[src/rtl/ofdm_data_framer.sv]
// ofdm_data_framer
//   Builds the 802.11a DATA field for one PPDU and streams it out bit-serially.
//   The field is SERVICE (16 zero bits), the PSDU (LSB first), a 6-bit tail and
//   pad bits up to a whole OFDM symbol. Everything except the tail is scrambled
//   with x^7+x^4+1, which restarts from SEED at every frame.
//
//   Build option FRAMER_SIGNAL_EN: when defined, the 24-bit SIGNAL field is
//   sent unscrambled ahead of SERVICE.
//
// Ports
//   clock, reset              rising-edge clock, synchronous active-high reset
//   start_req/rate/len        frame request, sampled only while idle
//   start_ack / start_err     1-cycle accept / reject pulses
//   in_data/in_valid/in_ready PSDU byte stream
//   out_bit/out_valid/out_ready  framed serial bit stream
//   busy                      high from start_ack until the done cycle
//   done                      pulses with the transfer of the final bit
module ofdm_data_framer #(
  parameter int         LEN_MAX = 200,
  parameter logic [6:0] SEED    = 7'h5D
) (
  input  logic        clock,
  input  logic        reset,
  input  logic        start_req,
  input  logic [3:0]  start_rate,
  input  logic [11:0] start_len,
  output logic        start_ack,
  output logic        start_err,
  input  logic [7:0]  in_data,
  input  logic        in_valid,
  output logic        in_ready,
  output logic        out_bit,
  output logic        out_valid,
  input  logic        out_ready,
  output logic        busy,
  output logic        done
);

  localparam logic [11:0] LEN_MAX_C = 12'(LEN_MAX);

  typedef enum logic [2:0] {
    S_IDLE, S_SIGNAL, S_SERVICE, S_PSDU, S_TAIL, S_PAD
  } state_t;

  state_t      r_state;
  logic [6:0]  r_scr;
  logic [7:0]  r_ndbps;
  logic [7:0]  r_sym;       // bit position within the current OFDM symbol
  logic [4:0]  r_cnt;       // bit counter for SIGNAL / SERVICE / TAIL
  logic [11:0] r_byte_rem;  // PSDU bytes still to be accepted
  logic [7:0]  r_sreg;
  logic [3:0]  r_sbits;     // bits left in r_sreg
  logic        r_ack, r_err, r_busy;
`ifdef FRAMER_SIGNAL_EN
  logic [23:0] r_sig;
`endif

  // Output slot: the raw bit plus how to treat it when it transfers. The
  // scrambler is only applied and advanced on the transfer itself, so a
  // stalled bit keeps a stable value.
  logic        r_ov, r_od, r_omix, r_oadv, r_olast;

  logic        w_fb, w_xfer, w_slot_free, w_sym_wrap;
  logic        w_rate_ok, w_len_ok;
  logic [7:0]  w_ndbps;

  assign w_fb        = r_scr[6] ^ r_scr[3];
  assign w_xfer      = r_ov & out_ready;
  assign w_slot_free = ~r_ov | w_xfer;
  assign w_sym_wrap  = (r_sym == r_ndbps - 8'd1);
  assign w_len_ok    = (start_len != 12'd0) && (start_len <= LEN_MAX_C);

  always_comb begin
    w_rate_ok = 1'b1;
    w_ndbps   = 8'd24;
    case (start_rate)
      4'b1011: w_ndbps = 8'd24;
      4'b1111: w_ndbps = 8'd36;
      4'b1010: w_ndbps = 8'd48;
      4'b1110: w_ndbps = 8'd72;
      4'b1001: w_ndbps = 8'd96;
      4'b1101: w_ndbps = 8'd144;
      4'b1000: w_ndbps = 8'd192;
      4'b1100: w_ndbps = 8'd216;
      default: w_rate_ok = 1'b0;
    endcase
  end

  assign start_ack = r_ack;
  assign start_err = r_err;
  assign busy      = r_busy;
  assign out_valid = r_ov;
  assign out_bit   = r_od ^ (r_omix & w_fb);
  assign done      = w_xfer & r_olast;
  assign in_ready  = (r_state == S_PSDU) && (r_sbits == 4'd0);

  always_ff @(posedge clock) begin
    if (reset) begin
      r_state    <= S_IDLE;
      r_scr      <= SEED;
      r_ndbps    <= 8'd24;
      r_sym      <= 8'd0;
      r_cnt      <= 5'd0;
      r_byte_rem <= 12'd0;
      r_sreg     <= 8'd0;
      r_sbits    <= 4'd0;
      r_ack      <= 1'b0;
      r_err      <= 1'b0;
      r_busy     <= 1'b0;
      r_ov       <= 1'b0;
      r_od       <= 1'b0;
      r_omix     <= 1'b0;
      r_oadv     <= 1'b0;
      r_olast    <= 1'b0;
`ifdef FRAMER_SIGNAL_EN
      r_sig      <= 24'd0;
`endif
    end else begin
      r_ack <= 1'b0;
      r_err <= 1'b0;

      if (w_xfer) begin
        if (r_oadv)  r_scr  <= {r_scr[5:0], w_fb};
        if (r_olast) r_busy <= 1'b0;
      end

      // Slot empties by default; a generating state below refills it.
      if (w_slot_free) begin
        r_ov    <= 1'b0;
        r_od    <= 1'b0;
        r_omix  <= 1'b0;
        r_oadv  <= 1'b0;
        r_olast <= 1'b0;
      end

      if (in_ready && in_valid) begin
        r_sreg     <= in_data;
        r_sbits    <= 4'd8;
        r_byte_rem <= r_byte_rem - 12'd1;
      end

      case (r_state)
        S_IDLE: begin
          // busy still high means the last bit has not transferred yet
          if (start_req && !r_busy) begin
            if (w_rate_ok && w_len_ok) begin
              r_ack      <= 1'b1;
              r_busy     <= 1'b1;
              r_ndbps    <= w_ndbps;
              r_byte_rem <= start_len;
              r_sym      <= 8'd0;
              r_cnt      <= 5'd0;
              r_sbits    <= 4'd0;
              r_scr      <= SEED;
`ifdef FRAMER_SIGNAL_EN
              r_sig      <= {6'b0, ^{start_rate, 1'b0, start_len}, start_len, 1'b0, start_rate};
              r_state    <= S_SIGNAL;
`else
              r_state    <= S_SERVICE;
`endif
            end else begin
              r_err <= 1'b1;
            end
          end
        end

`ifdef FRAMER_SIGNAL_EN
        S_SIGNAL: if (w_slot_free) begin
          r_ov  <= 1'b1;
          r_od  <= r_sig[0];
          r_sig <= r_sig >> 1;
          r_cnt <= r_cnt + 5'd1;
          if (r_cnt == 5'd23) begin
            r_cnt   <= 5'd0;
            r_state <= S_SERVICE;
          end
        end
`endif

        S_SERVICE: if (w_slot_free) begin
          r_ov   <= 1'b1;
          r_omix <= 1'b1;
          r_oadv <= 1'b1;
          r_sym  <= w_sym_wrap ? 8'd0 : r_sym + 8'd1;
          r_cnt  <= r_cnt + 5'd1;
          if (r_cnt == 5'd15) begin
            r_cnt   <= 5'd0;
            r_state <= S_PSDU;
          end
        end

        S_PSDU: if (w_slot_free && r_sbits != 4'd0) begin
          r_ov    <= 1'b1;
          r_od    <= r_sreg[0];
          r_omix  <= 1'b1;
          r_oadv  <= 1'b1;
          r_sreg  <= r_sreg >> 1;
          r_sbits <= r_sbits - 4'd1;
          r_sym   <= w_sym_wrap ? 8'd0 : r_sym + 8'd1;
          if (r_sbits == 4'd1 && r_byte_rem == 12'd0) r_state <= S_TAIL;
        end

        S_TAIL: if (w_slot_free) begin
          // tail bits go out as zero but still clock the scrambler
          r_ov   <= 1'b1;
          r_oadv <= 1'b1;
          r_sym  <= w_sym_wrap ? 8'd0 : r_sym + 8'd1;
          r_cnt  <= r_cnt + 5'd1;
          if (r_cnt == 5'd5) begin
            r_cnt <= 5'd0;
            if (w_sym_wrap) begin
              r_olast <= 1'b1;
              r_state <= S_IDLE;
            end else begin
              r_state <= S_PAD;
            end
          end
        end

        S_PAD: if (w_slot_free) begin
          r_ov   <= 1'b1;
          r_omix <= 1'b1;
          r_oadv <= 1'b1;
          r_sym  <= w_sym_wrap ? 8'd0 : r_sym + 8'd1;
          if (w_sym_wrap) begin
            r_olast <= 1'b1;
            r_state <= S_IDLE;
          end
        end

        default: r_state <= S_IDLE;
      endcase
    end
  end

endmodule

[config.mk]
export PLATFORM = ihp-sg13g2
export DESIGN_NAME = ofdm_data_framer
export DESIGN_NICKNAME = d
export VERILOG_FILES = /design/src/rtl/ofdm_data_framer.sv
export SDC_FILE = /design/constraint.sdc
export NUM_CORES = 1
export LEC_CHECK = 0
export BUFFER_PORTS_ARGS = -buffer_cell sg13g2_buf_2
export CORE_ASPECT_RATIO = 0.7
export CORE_MARGIN = 17
export CORE_UTILIZATION = 45
export DETAILED_ROUTE_END_ITERATION = 8
export SLEW_MARGIN = 20
export SYNTH_ARGS = -nofsm -noshare
export SYNTH_HDL_FRONTEND = slang
export SYNTH_SLANG_ARGS = --single-unit
[constraint.sdc]
create_clock -name clock -period 1.65 [get_ports clock]
set_clock_uncertainty 0.05 [all_clocks]
set_input_delay 0.0825 -clock clock [delete_from_list [all_inputs] [get_ports clock]]
set_output_delay 0.0825 -clock clock [all_outputs]
set_load 0.05 [all_outputs]
* After elaboration in Yosys (flattened, before gate mapping) *
Cells that the tools add are included.

operators by class
  add/sub/neg operators = 5
  multiply operators = 0
  div/mod/pow operators = 0
  order comparisons = 1
  eq/ne operators = 27
  shift-type cells = 0
  muxes and demuxes = 72
  bitwise operators = 9
  reduce and logical (&&, ||, !) cells = 23

operators with widths
  cell                   number
  $mux 8                 8
  $pmux 8 s7             1
  $mux 12                4
  $mux 7                 5
  $mux 3                 11
  $eq 4x4->1 const B     8
  $mux 5                 6
  $mux 1                 25
  $pmux 8 s3             1
  $mux 4                 4
  $ne 2x2->1 const B     8
  $pmux 3 s5             1
  $pmux 5 s3             1
  $le 12x8->1 const B    1
  $logic_not 12->1       1
  $reduce_bool 12->1     1
  $sub 12x1->12 const B  1
  $reduce_and 10->1      1
  $reduce_and 5->1       2
  $add 8x1->8 const B    1
  $eq 8x8->1             1
  $pmux 1 s2             4
  $pmux 4 s2             1
  $reduce_or 8->1        1
  other kinds (22)       39

word-level totals
  register bits = 63
  latch bits = 0
  RAM bits = 0
  ROM bits = 0
  input port bits = 29
  output and inout port bits = 7
  logic and storage cells = 153
  memories = 0

* Longest topological paths before layout *
Gate-level depths: netlist (run 1).

  depth in word-level cells = 7
  depth in mapped cells = 7
  mapped depth without buffers = 6

* Worst setup path before layout (run 1) *
Ideal clock, no wire load.

  kind = reg-to-reg
  start = reg r_state[2]
  end = reg r_sym[4]
  library setup time = 0.138 ns
  arrival time = 1.229 ns
  required time = 1.462 ns
  setup slack = 0.233 ns
  stages on the path, launching flop included = 8
  buffers on the path = 1
  clock period less this slack = 1.417 ns
  cell sequence = dfrbpq_1 -> nor3_2 -> nand3b_1 -> or4_1 -> buf_4 -> a21o_2 -> or3_1 -> a221oi_1

on the way
  longest elaborated chain between the ends = 4
  elaborated cells between the ends (all ways) = 13
  those cells by class = eq/ne: 8; mux: 1; reduce/logical: 4

RTL lines
  what                                                       RTL line  source
  start, declared                                            45        state_t r_state;
  start signal, assigned                                     99        r_state <= S_IDLE;
  start signal, assigned                                     159       r_state <= S_SERVICE;
  start signal, assigned                                     188       r_state <= S_PSDU;
  $eq 3x3->1 or $eq 3x2->1 (tied branches)                   142       case (r_state)
  $reduce_or 3->1 (no line)                                  --
  $ne 2x1->1 (no line) or $reduce_bool 3->1 (tied branches)  --
  $reduce_and 5->1 (no line)                                 --
  end signal, assigned                                       184       r_sym <= w_sym_wrap ? 8'd0 : r_sym + 8'd1;
  end signal, assigned                                       199       r_sym <= w_sym_wrap ? 8'd0 : r_sym + 8'd1;
  end signal, assigned                                       207       r_sym <= w_sym_wrap ? 8'd0 : r_sym + 8'd1;
  end, declared                                              48        logic [7:0] r_sym;

Parallel ways exist; a longest one is shown, timed or not.
A chain may end at the register's enable or synchronous reset.

* Worst setup path after layout (run 1) *
  start = in start_len[2]
  end = reg r_sym[4]

on the way
  longest elaborated chain between the ends = 5
  elaborated cells between the ends (all ways) = 6
  those cells by class = order compare: 1; eq/ne: 1; reduce/logical: 4

RTL lines
  what                                               RTL line  source
  start, declared                                    26        input logic [11:0] start_len,
  $le 12x8->1 or $reduce_bool 12->1 (tied branches)  71        assign w_len_ok = (start_len != 12'd0) && (start_len <= LEN_MAX_C);
  $logic_and 1x1->1 (*)                              71
  $logic_and 1x1->1 (*)                              146       if (w_rate_ok && w_len_ok) begin
  $ne 2x2->1 (no line) (*)                           --
  $reduce_and 5->1 (no line) (*)                     --

Mark *: on every way between the ends. The rest lies on a longest branch, timed or not.

==> results.ini, run 1 <==
[global_route]
grtUsageTotal_pct = 7.14
grt_pass1_wl_um = 19000
grt_pass1_vias = 3139
grt_max_degree = 17
overflow = 0
antenna_found_initial = 0

[routing]
vias_per_cell = 5.74
drt-initial-drc-count = 224
vias = 3156
ant_nets = 0
drc = 0
finalWirelength_um = 11800
wl_per_cell_um = 21.5
detail_route.first_pass.iterations = 4

[synth]
yosysMostFrequentCell = dfrbpq_1
synth-seq-cells = 61
ys_top_cells_by_area = dfrbpq_1 (47%), nor2_1 (6.4%), a21oi_1 (4.6%), nand2_1 (4.6%), nor3_1 (3.9%)
ys_warn_count = 1
yosys.area.top_type = dfrbpq_1
synth.distinct_cells = 34
synth_compound_area_share_pct = 12.2
synth_top_area_share_pct = 47.2
synthSimpleGateAreaFrac_pct = 29.3
syn_area_per_cell_um2 = 15.5
synth_common_cells = dfrbpq_1 (61), nor2_1 (56), nand2_1 (40), a21oi_1 (32), nor3_1 (27)
synth.area.mux_share_pct = 3.16
syn_area_um2 = 6320
synthesis.instances = 407
synth-xor-area-share_pct = 4.36
synth_ff_type = dfrbpq_1
synth_comb_area_leader = simple AND/OR/NAND/NOR gates
seq_area_frac_synth_pct = 47.2

[layout]
final_nets = 578
seq_area_um2 = 2990
fin_util_pct = 61.4
fillers = 695
final_area_um2 = 8190
diodes = 0
multiInputGateArea_um2 = 3120
drive_gt1_share_pct = 11.8
syn_to_final_growth_pct = 29.5

[sta]
finalHoldViolCount = 0
clock.fmax_mhz = 630
worstMarginPinSlew_ns = 0.280
layout_setup_ws_ns = 0.0638
hold_ws_ns = 0.0283
setup_viol = 0
rsz0062_at_grt = true
min_period_ns = 1.59
period_share_pct = 96.1
slew_viol_final = 0
drv_fanout = 1
maxSlewHeadroom_pct = 88.8

[min_path]
hold_path.class = in2reg
min_path_cells = 4

[die]
initial_core_util_pct = 47.4
die-width_um = 176
tap-cell-count = 0
die_y_um = 133
core-area_um2 = 13300
io_pins = 36
die_area_um2 = 23400
num_rows = 25

[worst_setup_path]
cp_slowest_cell = dlygate4sd3_1
r2r_cells = 6
crit_buf_inv = 2
cp-start-kind = input port
criticalPathCategory = in2reg
critPathMaxStageDelay_ns = 0.37
crit_arrival_ns = 1.65
crit_family = simple AND/OR/NAND/NOR gates
critPathCaptureType = register
path_cells = dlygate4sd3_1 -> buf_2 -> nor4_2 -> a221oi_1 -> or4_1 -> a21o_2 -> or3_1 -> a221oi_1
worstPathMaxFanout = 5
required_ns = 1.71
cp.depth = 8
crit_top_cell = a221oi_1

[placed_design]
dp_slack_ns = 0.0595
routabilityCongestion = 0.436
dpl.hpwl_um = 8930
io_buffers = 35
dpl-instance-area_um2 = 7150

[clock_network]
path_clk_slew_ns = 0.03
cts_tree = built
cts_buffers = 17
cts_root_buf = buf_8
clk_latency_ns = 0.29
clkSinkCount = 61
cts_buffer_depth = 2
cts_max_level = 4

[pwr]
ir_drop_v = 0.0113
powerDensity_nw_per_um2 = 576
leakage_nw = 371
fin_total_pwr_mw = 4.72

[run_status]
violations = max-fanout violations
status = finished with violations

[flow_run]
drv_cap = 0

[final timing paths]
check / from / to / slack (ns)
setup reg to reg: r_state[1] / r_sym[4] / 0.11
hold / removal: start_rate[1] / r_ndbps[7] / 0.03
hold reg to reg: r_scr[0] / r_scr[1] / 0.24
setup / recovery: start_len[2] / r_sym[4] / 0.06
[where the power goes]
group          switching, mW  internal (mW)
Combinational          0.375          0.220
Clock                  0.540           1.45
Sequential            0.0449           2.08
[tightest hold or removal path, delay by kind of cell]
kind / cells / cell delay, ns
AOI/OAI and AO/OA: 2 / 0.11
buffers and inverters: 1 / 0.09
and+or+nand+nor: 1 / 0.05
[cells in the final DEF, fill, tap and decap left out, types with 10 or more instances in the layout]
| cell | count |
|---|---|
| o21ai_1 | 24 |
| a21oi_1 | 31 |
| inv_1 | 20 |
| nor2b_1 | 13 |
| buf_16 | 16 |
| mux2_1 | 11 |
| buf_2 | 37 |
| dlygate4sd3_1 | 14 |
| nand2_1 | 40 |
| nand3_1 | 14 |
| nor3_1 | 27 |
| buf_1 | 28 |
| dfrbpq_1 | 61 |
| nor2_1 | 56 |
| xor2_1 | 10 |
| tiehi | 61 |
[stage by stage]
step | instances | setup TNS (ns)
after global placement | 514 | 0
after global routing | 550 | -0.0250
after floorplan | 467 | 0
after detailed placement | 514 | 0
final | 550 | 0
after CTS | 545 | 0
[final cells by class]
type,count,share of cell area (%)
inverter,17,1.13
multi-input combinational,311,38.1
clock inverter,3,0.199
sequential,61,36.5
tie,61,5.41
clock buffer,17,9.15
timing repair buffer,80,9.55
[flip-flops by register name, indices dropped and copies added, names as in the netlist]
signal,cells
r_olast,1
r_byte_rem,12
busy,1
r_sbits,4
start_ack,1
out_valid,1
r_omix,1
r_cnt,5
r_oadv,1
r_state,3
r_ndbps,6
r_sreg,8
r_scr,7
start_err,1
r_od,1
r_sym,8
[metal layers]
metal	up-vias	global-route usage, %	routed length (um)
Metal3	47	11.5	5290
Metal4	0	0	227
Metal2	1415	17.8	6330
Metal5	-	0	0
Metal1	1694	-	-
[cells by family after synthesis]
group                  after synthesis
multiplexers                        11
other                                1
buffers and inverters               34
flip-flops                          61
XOR/XNOR                            19
AO/OA/AOI/OAI                       76
AND/OR/NAND/NOR                    205
[what timing repair did]
| item | CTS | global route |
|---|---|---|
| setup endpoints to repair | 0 | 15 |
| hold buffers | 11 | 3 |
| hold endpoints to repair | 10 | 3 |
| resized for setup | 0 | 4 |
| setup buffers | 0 | 2 |
(Power assumes the default switching activity.)
==> inputs of run 2 (changes only) <==
--- a/config.mk
+++ b/config.mk
@@ -10,6 +10,7 @@
 export CORE_MARGIN = 17
 export CORE_UTILIZATION = 45
 export DETAILED_ROUTE_END_ITERATION = 8
+export PLACE_DENSITY = 0.67
 export SLEW_MARGIN = 20
 export SYNTH_ARGS = -nofsm -noshare
 export SYNTH_HDL_FRONTEND = slang
==> constraint.sdc (replaced) <==
create_clock -name clock -period 1.4 [get_ports clock]
set_clock_uncertainty 0.05 [all_clocks]
set_input_delay 0.07 -clock clock [delete_from_list [all_inputs] [get_ports clock]]
set_output_delay 0.07 -clock clock [all_outputs]
set_load 0.05 [all_outputs]
==> results.ini, run 2 (synthesized netlist as in run 1, its figures left out) <==
[sta]
period_share_pct = 99.5
drv_fanout = 1
slew_viol_final = 0
hold_ws_ns = 0.0226
finalHoldViolCount = 0
worstMarginPinSlew_ns = 0.258
setup_tns_ns = 0
layout_setup_ws_ns = 0.00642
rsz0062_at_grt = true
setup_viol = 0
maxSlewHeadroom_pct = 89.7
clock.fmax_mhz = 718
min_period_ns = 1.39

[pwr]
p_seq_share_pct = 43.5
pwr-share-comb_pct = 15.7
leakage_nw = 342
clock_power_share_pct = 40.9
p_int_mw = 4.55
p_switching_mw = 1.22
fin_total_pwr_mw = 5.77
ir_drop_v = 0.0122
powerDensity_nw_per_um2 = 658
switching_share_pct = 21.2

[clock_network]
cts_root_buf = buf_8
path_clk_slew_ns = 0.03
cts_max_level = 4
cts_tree = built
clkSinkCount = 61
cts_buffers = 17
clk_latency_ns = 0.29
cts_buffer_depth = 2

[run_status]
violations = max-fanout violations
status = finished with violations

[worst_setup_path]
r2r-start = r_sbits[0]
crit_path_start = r_sbits[0]
worstPathMaxFanout = 4
cp-start-kind = register
critPathCaptureType = register
crit_arrival_ns = 1.51
required_ns = 1.51
criticalPathCategory = reg2reg

[routing]
vias = 3333
finalWirelength_um = 13000
vias_per_cell = 5.62
drt-initial-drc-count = 239
ant_nets = 0
drc = 0
wl_per_cell_um = 22.0
detail_route.first_pass.iterations = 4

[die]
die-width_um = 176
tap-cell-count = 0
die_area_um2 = 23400
core-area_um2 = 13300
initial_core_util_pct = 47.4
io_pins = 36
die_y_um = 133
num_rows = 25

[min_path]
min_from = in_data[3]
hold_path.class = in2reg

[layout]
top_regs = r_byte_rem: 12 flops, r_sreg: 8 flops, r_sym: 8 flops
fillers = 667
final_nets = 621
drive_gt1_share_pct = 20.2
largest_reg_flops = 12
diodes = 0
final_area_um2 = 8770
largest-register = r_byte_rem
syn_to_final_growth_pct = 38.7
final_common_cell = tiehi
layout_common_cells = tiehi (61), dfrbpq_1 (57), buf_2 (54)

[global_route]
grt_pass1_wl_um = 20500
grt_max_degree = 17
grt_pass1_vias = 3421
antenna_found_initial = 0
overflow = 0
grtUsageTotal_pct = 7.59

[placed_design]
io_buffers = 35
dpl.hpwl_um = 9550
dpl-instance-area_um2 = 7390
dp_slack_ns = -0.0616
routabilityCongestion = 0.440

[flow_run]
drv_cap = 0

==> run 2: metal layers <==
metal	wire length [um]	up-vias	part of all wire [%]	GRT usage (%)
Metal5	43	-	0.33	0
Metal4	393	3	3.0	0.0589
Metal3	5300	67	41	11.7
Metal2	7280	1484	56	19.6
Metal1	-	1779	-	-
==> run 2: repair_timing <==
action / CTS / global route
gates resized for setup: 11 / 47
hold endpoints to repair: 13 / 0
pin swaps: 8 / 33
setup buffers: 6 / 14
endpoints found under the setup margin: 21 / 50
hold buffers: 12 / 0
==> run 2: layout make-up <==
cell class / count / area [um^2] / share of cell area (%)
Multi-Input combinational cell: 311 / 3260 / 37.2
Sequential cell: 61 / 3000 / 34.2
Timing Repair Buffer: 123 / 1210 / 13.8
Clock buffer: 17 / 749 / 8.54
Tie cell: 61 / 443 / 5.05
Inverter: 17 / 94.3 / 1.08
Clock inverter: 3 / 16.3 / 0.186
==> run 2: final timing paths <==
path	to	slack (ns)	cells past startpoint
worst max-delay path	r_sym[2]	0.006	9
worst min-delay path	r_sreg[3]	0.02	4
worst max register to register	r_sym[2]	0.006	9
worst min register to register	r_scr[5]	0.25	2
==> run 2: metrics by stage <==
stage	utilization (%)	std cells
3_5_place_dp	55.4	541
4_1_cts	63.4	579
5_1_grt	65.8	593
2_1_floorplan	-	467
3_3_place_gp	55.4	541
6_report	65.8	593
==> run 2: power groups by stage <==
stage	combinational [mW]	clock (mW)	sequential, mW
after CTS	0.777	2.39	2.50
after global placement	0.723	0	2.52
after detailed placement	0.736	0	2.52
after global routing	0.990	2.48	2.51
final	0.903	2.36	2.51
after floorplan	0.436	0	2.54
==> run 2: critical path, cell delays in order (launching register included) <==
cell	delay [ns]
dfrbpq_2	0.19
nor4_2	0.20
buf_2	0.13
a21o_1	0.12
a21o_2	0.14
buf_2	0.09
buf_8	0.07
a21oi_2	0.05
xnor2_1	0.12
nor3_2	0.10
==> inputs of run 3 (changes only) <==
--- a/config.mk
+++ b/config.mk
@@ -5,6 +5,7 @@
 export SDC_FILE = /design/constraint.sdc
 export NUM_CORES = 1
 export LEC_CHECK = 0
+export ABC_AREA = 1
 export BUFFER_PORTS_ARGS = -buffer_cell sg13g2_buf_2
 export CORE_ASPECT_RATIO = 0.7
 export CORE_MARGIN = 17
==> results.ini, run 3 <==
[sta]
period_share_pct = 97.4
finalHoldViolCount = 0
setup_tns_ns = 0
clock.fmax_mhz = 733
drv_fanout = 1
layout_setup_ws_ns = 0.0363
worstMarginPinSlew_ns = 0.213
maxSlewHeadroom_pct = 91.5
min_period_ns = 1.36
slew_viol_final = 0
setup_viol = 0
rsz0062_at_grt = true

[synth]
synth_ff_type = dfrbpq_1
syn_area_per_cell_um2 = 13.9
synth.distinct_cells = 30
syn_area_um2 = 6300
synth_top_area_share_pct = 47.4
ys_warn_count = 1
ys_top_cells_by_area = dfrbpq_1 (47%), nand2_1 (9.2%), nor2_1 (6.8%), a21oi_1 (6.3%), inv_1 (5.1%)
seq_area_frac_synth_pct = 47.4
yosysMostFrequentCell = nand2_1
synthesis.instances = 452
yosys.area.top_type = dfrbpq_1
synth_common_cells = nand2_1 (80), dfrbpq_1 (61), inv_1 (59), nor2_1 (59), a21oi_1 (44)
synth-seq-cells = 61

[die]
die_y_um = 133
io_pins = 36
core-area_um2 = 13300
die-width_um = 175
die_area_um2 = 23300
num_rows = 25
tap-cell-count = 0
initial_core_util_pct = 47.2

[global_route]
grt_pass1_vias = 3276
grtUsageTotal_pct = 7.34
grt_pass1_wl_um = 19500
grt_max_degree = 17
antenna_found_initial = 0
overflow = 0

[placed_design]
dp.cells = 571
routabilityCongestion = 0.466
dp_slack_ns = 0.0100
dpl.hpwl_um = 9180
io_buffers = 35

[pwr]
powerDensity_nw_per_um2 = 737
fin_total_pwr_mw = 6.37
ir_drop_v = 0.0152
leakage_nw = 346

[run_status]
violations = max-fanout violations
status = finished with violations

[clock_network]
cts_buffers = 17
path_clk_slew_ns = 0.03
cts_max_level = 4
cts_buffer_depth = 2
cts_tree = built
clkSinkCount = 61
cts_root_buf = buf_8
clk_latency_ns = 0.29

[worst_setup_path]
criticalPathCategory = in2reg
cp-start-kind = input port
critPathCaptureType = register
crit_arrival_ns = 1.48
worstPathMaxFanout = 6
required_ns = 1.51

[layout]
largest_reg_flops = 12
fin_util_pct = 64.9
syn_to_final_growth_pct = 37.3
final_common_cell = nand2_1
fin_cells = 634
layout_common_cells = nand2_1 (68), tiehi (61), inv_1 (59)
top_regs = r_byte_rem: 12 flops, r_sreg: 8 flops, r_sym: 8 flops
drive_gt1_share_pct = 18.6
largest-register = r_byte_rem
final_nets = 662
diodes = 0

[routing]
finalWirelength_um = 12800
vias = 3433
wl_per_cell_um = 20.2
drc = 0
drt-initial-drc-count = 210
vias_per_cell = 5.41
ant_nets = 0
detail_route.first_pass.iterations = 5

[min_path]
hold_path.class = in2reg

[flow_run]
drv_cap = 0

[run 3: cell types whose count changed after synthesis, sizes merged, moves of 7 or more]
| cell | before | now |
|---|---|---|
| nand2 | 40 | 87 |
| inv | 17 | 63 |
| nand3 | 14 | 29 |
| nor3 | 29 | 16 |
| a21oi | 33 | 45 |
| mux2 | 11 | 0 |
| nor2 | 56 | 67 |
| and2 | 9 | 0 |
| buf | 17 | 9 |
| nor2b | 14 | 7 |
| nor4 | 9 | 2 |
| or3 | 7 | 0 |
| xor2 | 10 | 3 |
[run 3: critical path: stages]
cell and delay [ns]:
dlygate4sd3_1 0.36, buf_2 0.10, nor3_2 0.11, nand2_1 0.08
nor2_2 0.08, nor2_2 0.04, nand3_1 0.05, inv_1 0.04
nand2_2 0.08, nand2_2 0.13, buf_1 0.10, nand2_1 0.05
nand2_2 0.09, nor3_2 0.11
[run 3: repair_timing]
item	4_1_cts	5_1_grt
hold buffers	21	0
setup buffers	5	18
setup endpoints to repair	2	36
cloned	0	0
resized for setup	0	41
pin swaps	4	20
endpoints found under the hold margin	19	0
[run 3: path summary, 6_finish.rpt]
path	depth (start not counted)	from	slack, ns	endpoint
setup / recovery	14	start_len[4]	0.04	r_sym[6]
hold / removal	4	start_req	0.03	start_err
setup reg to reg	10	r_sbits[1]	0.05	r_sym[6]
hold reg to reg	2	r_sreg[7]	0.24	r_sreg[7]
[run 3: cell families (layout without fill, tap and decap cells)]
| group | after synthesis | count (layout) | synth area share, % |
|---|---|---|---|
| xor gates and xnor gates | 12 | 12 | 2.77 |
| and+or+nand+nor | 218 | 218 | 28.6 |
| DFF | 61 | 61 | 47.4 |
| other | 1 | 61 | 0.115 |
| AOI/OAI and AO/OA | 88 | 88 | 13.8 |
| buffers and inverters | 72 | 194 | 7.26 |
[run 3: cell type report]
cell class | instances | area (um^2)
timing repair buffer | 111 | 1110
clock buffer | 17 | 749
inverter | 63 | 370
clock inverter | 3 | 16.3
multi-input combinational | 318 | 2970
tie | 61 | 443
fill | 703 | 4690
sequential | 61 | 2990
[run 3: stage by stage]
stage | hold WS [ns] | cell area (um^2)
3_3_place_gp | 0.214 | 7210
4_1_cts | 0.0200 | 8350
6_report | 0.0286 | 8650
5_1_grt | 0.0281 | 8650
3_5_place_dp | 0.213 | 7210
2_1_floorplan | 0.0907 | 6740
[run 3: power breakdown]
part,switching [mW],total (mW),internal (mW)
clock network,0.638,2.35,1.71
registers,0.0960,2.71,2.61
logic,0.811,1.31,0.502
total,1.54,6.37,4.83
[run 3: per-layer routing]
layer	GRT usage, %	vias up	routed length (um)
Metal1	-	1826	-
Metal2	17.8	1494	6790
Metal3	12.2	110	5550
Metal4	0	3	474
Metal5	0	-	5
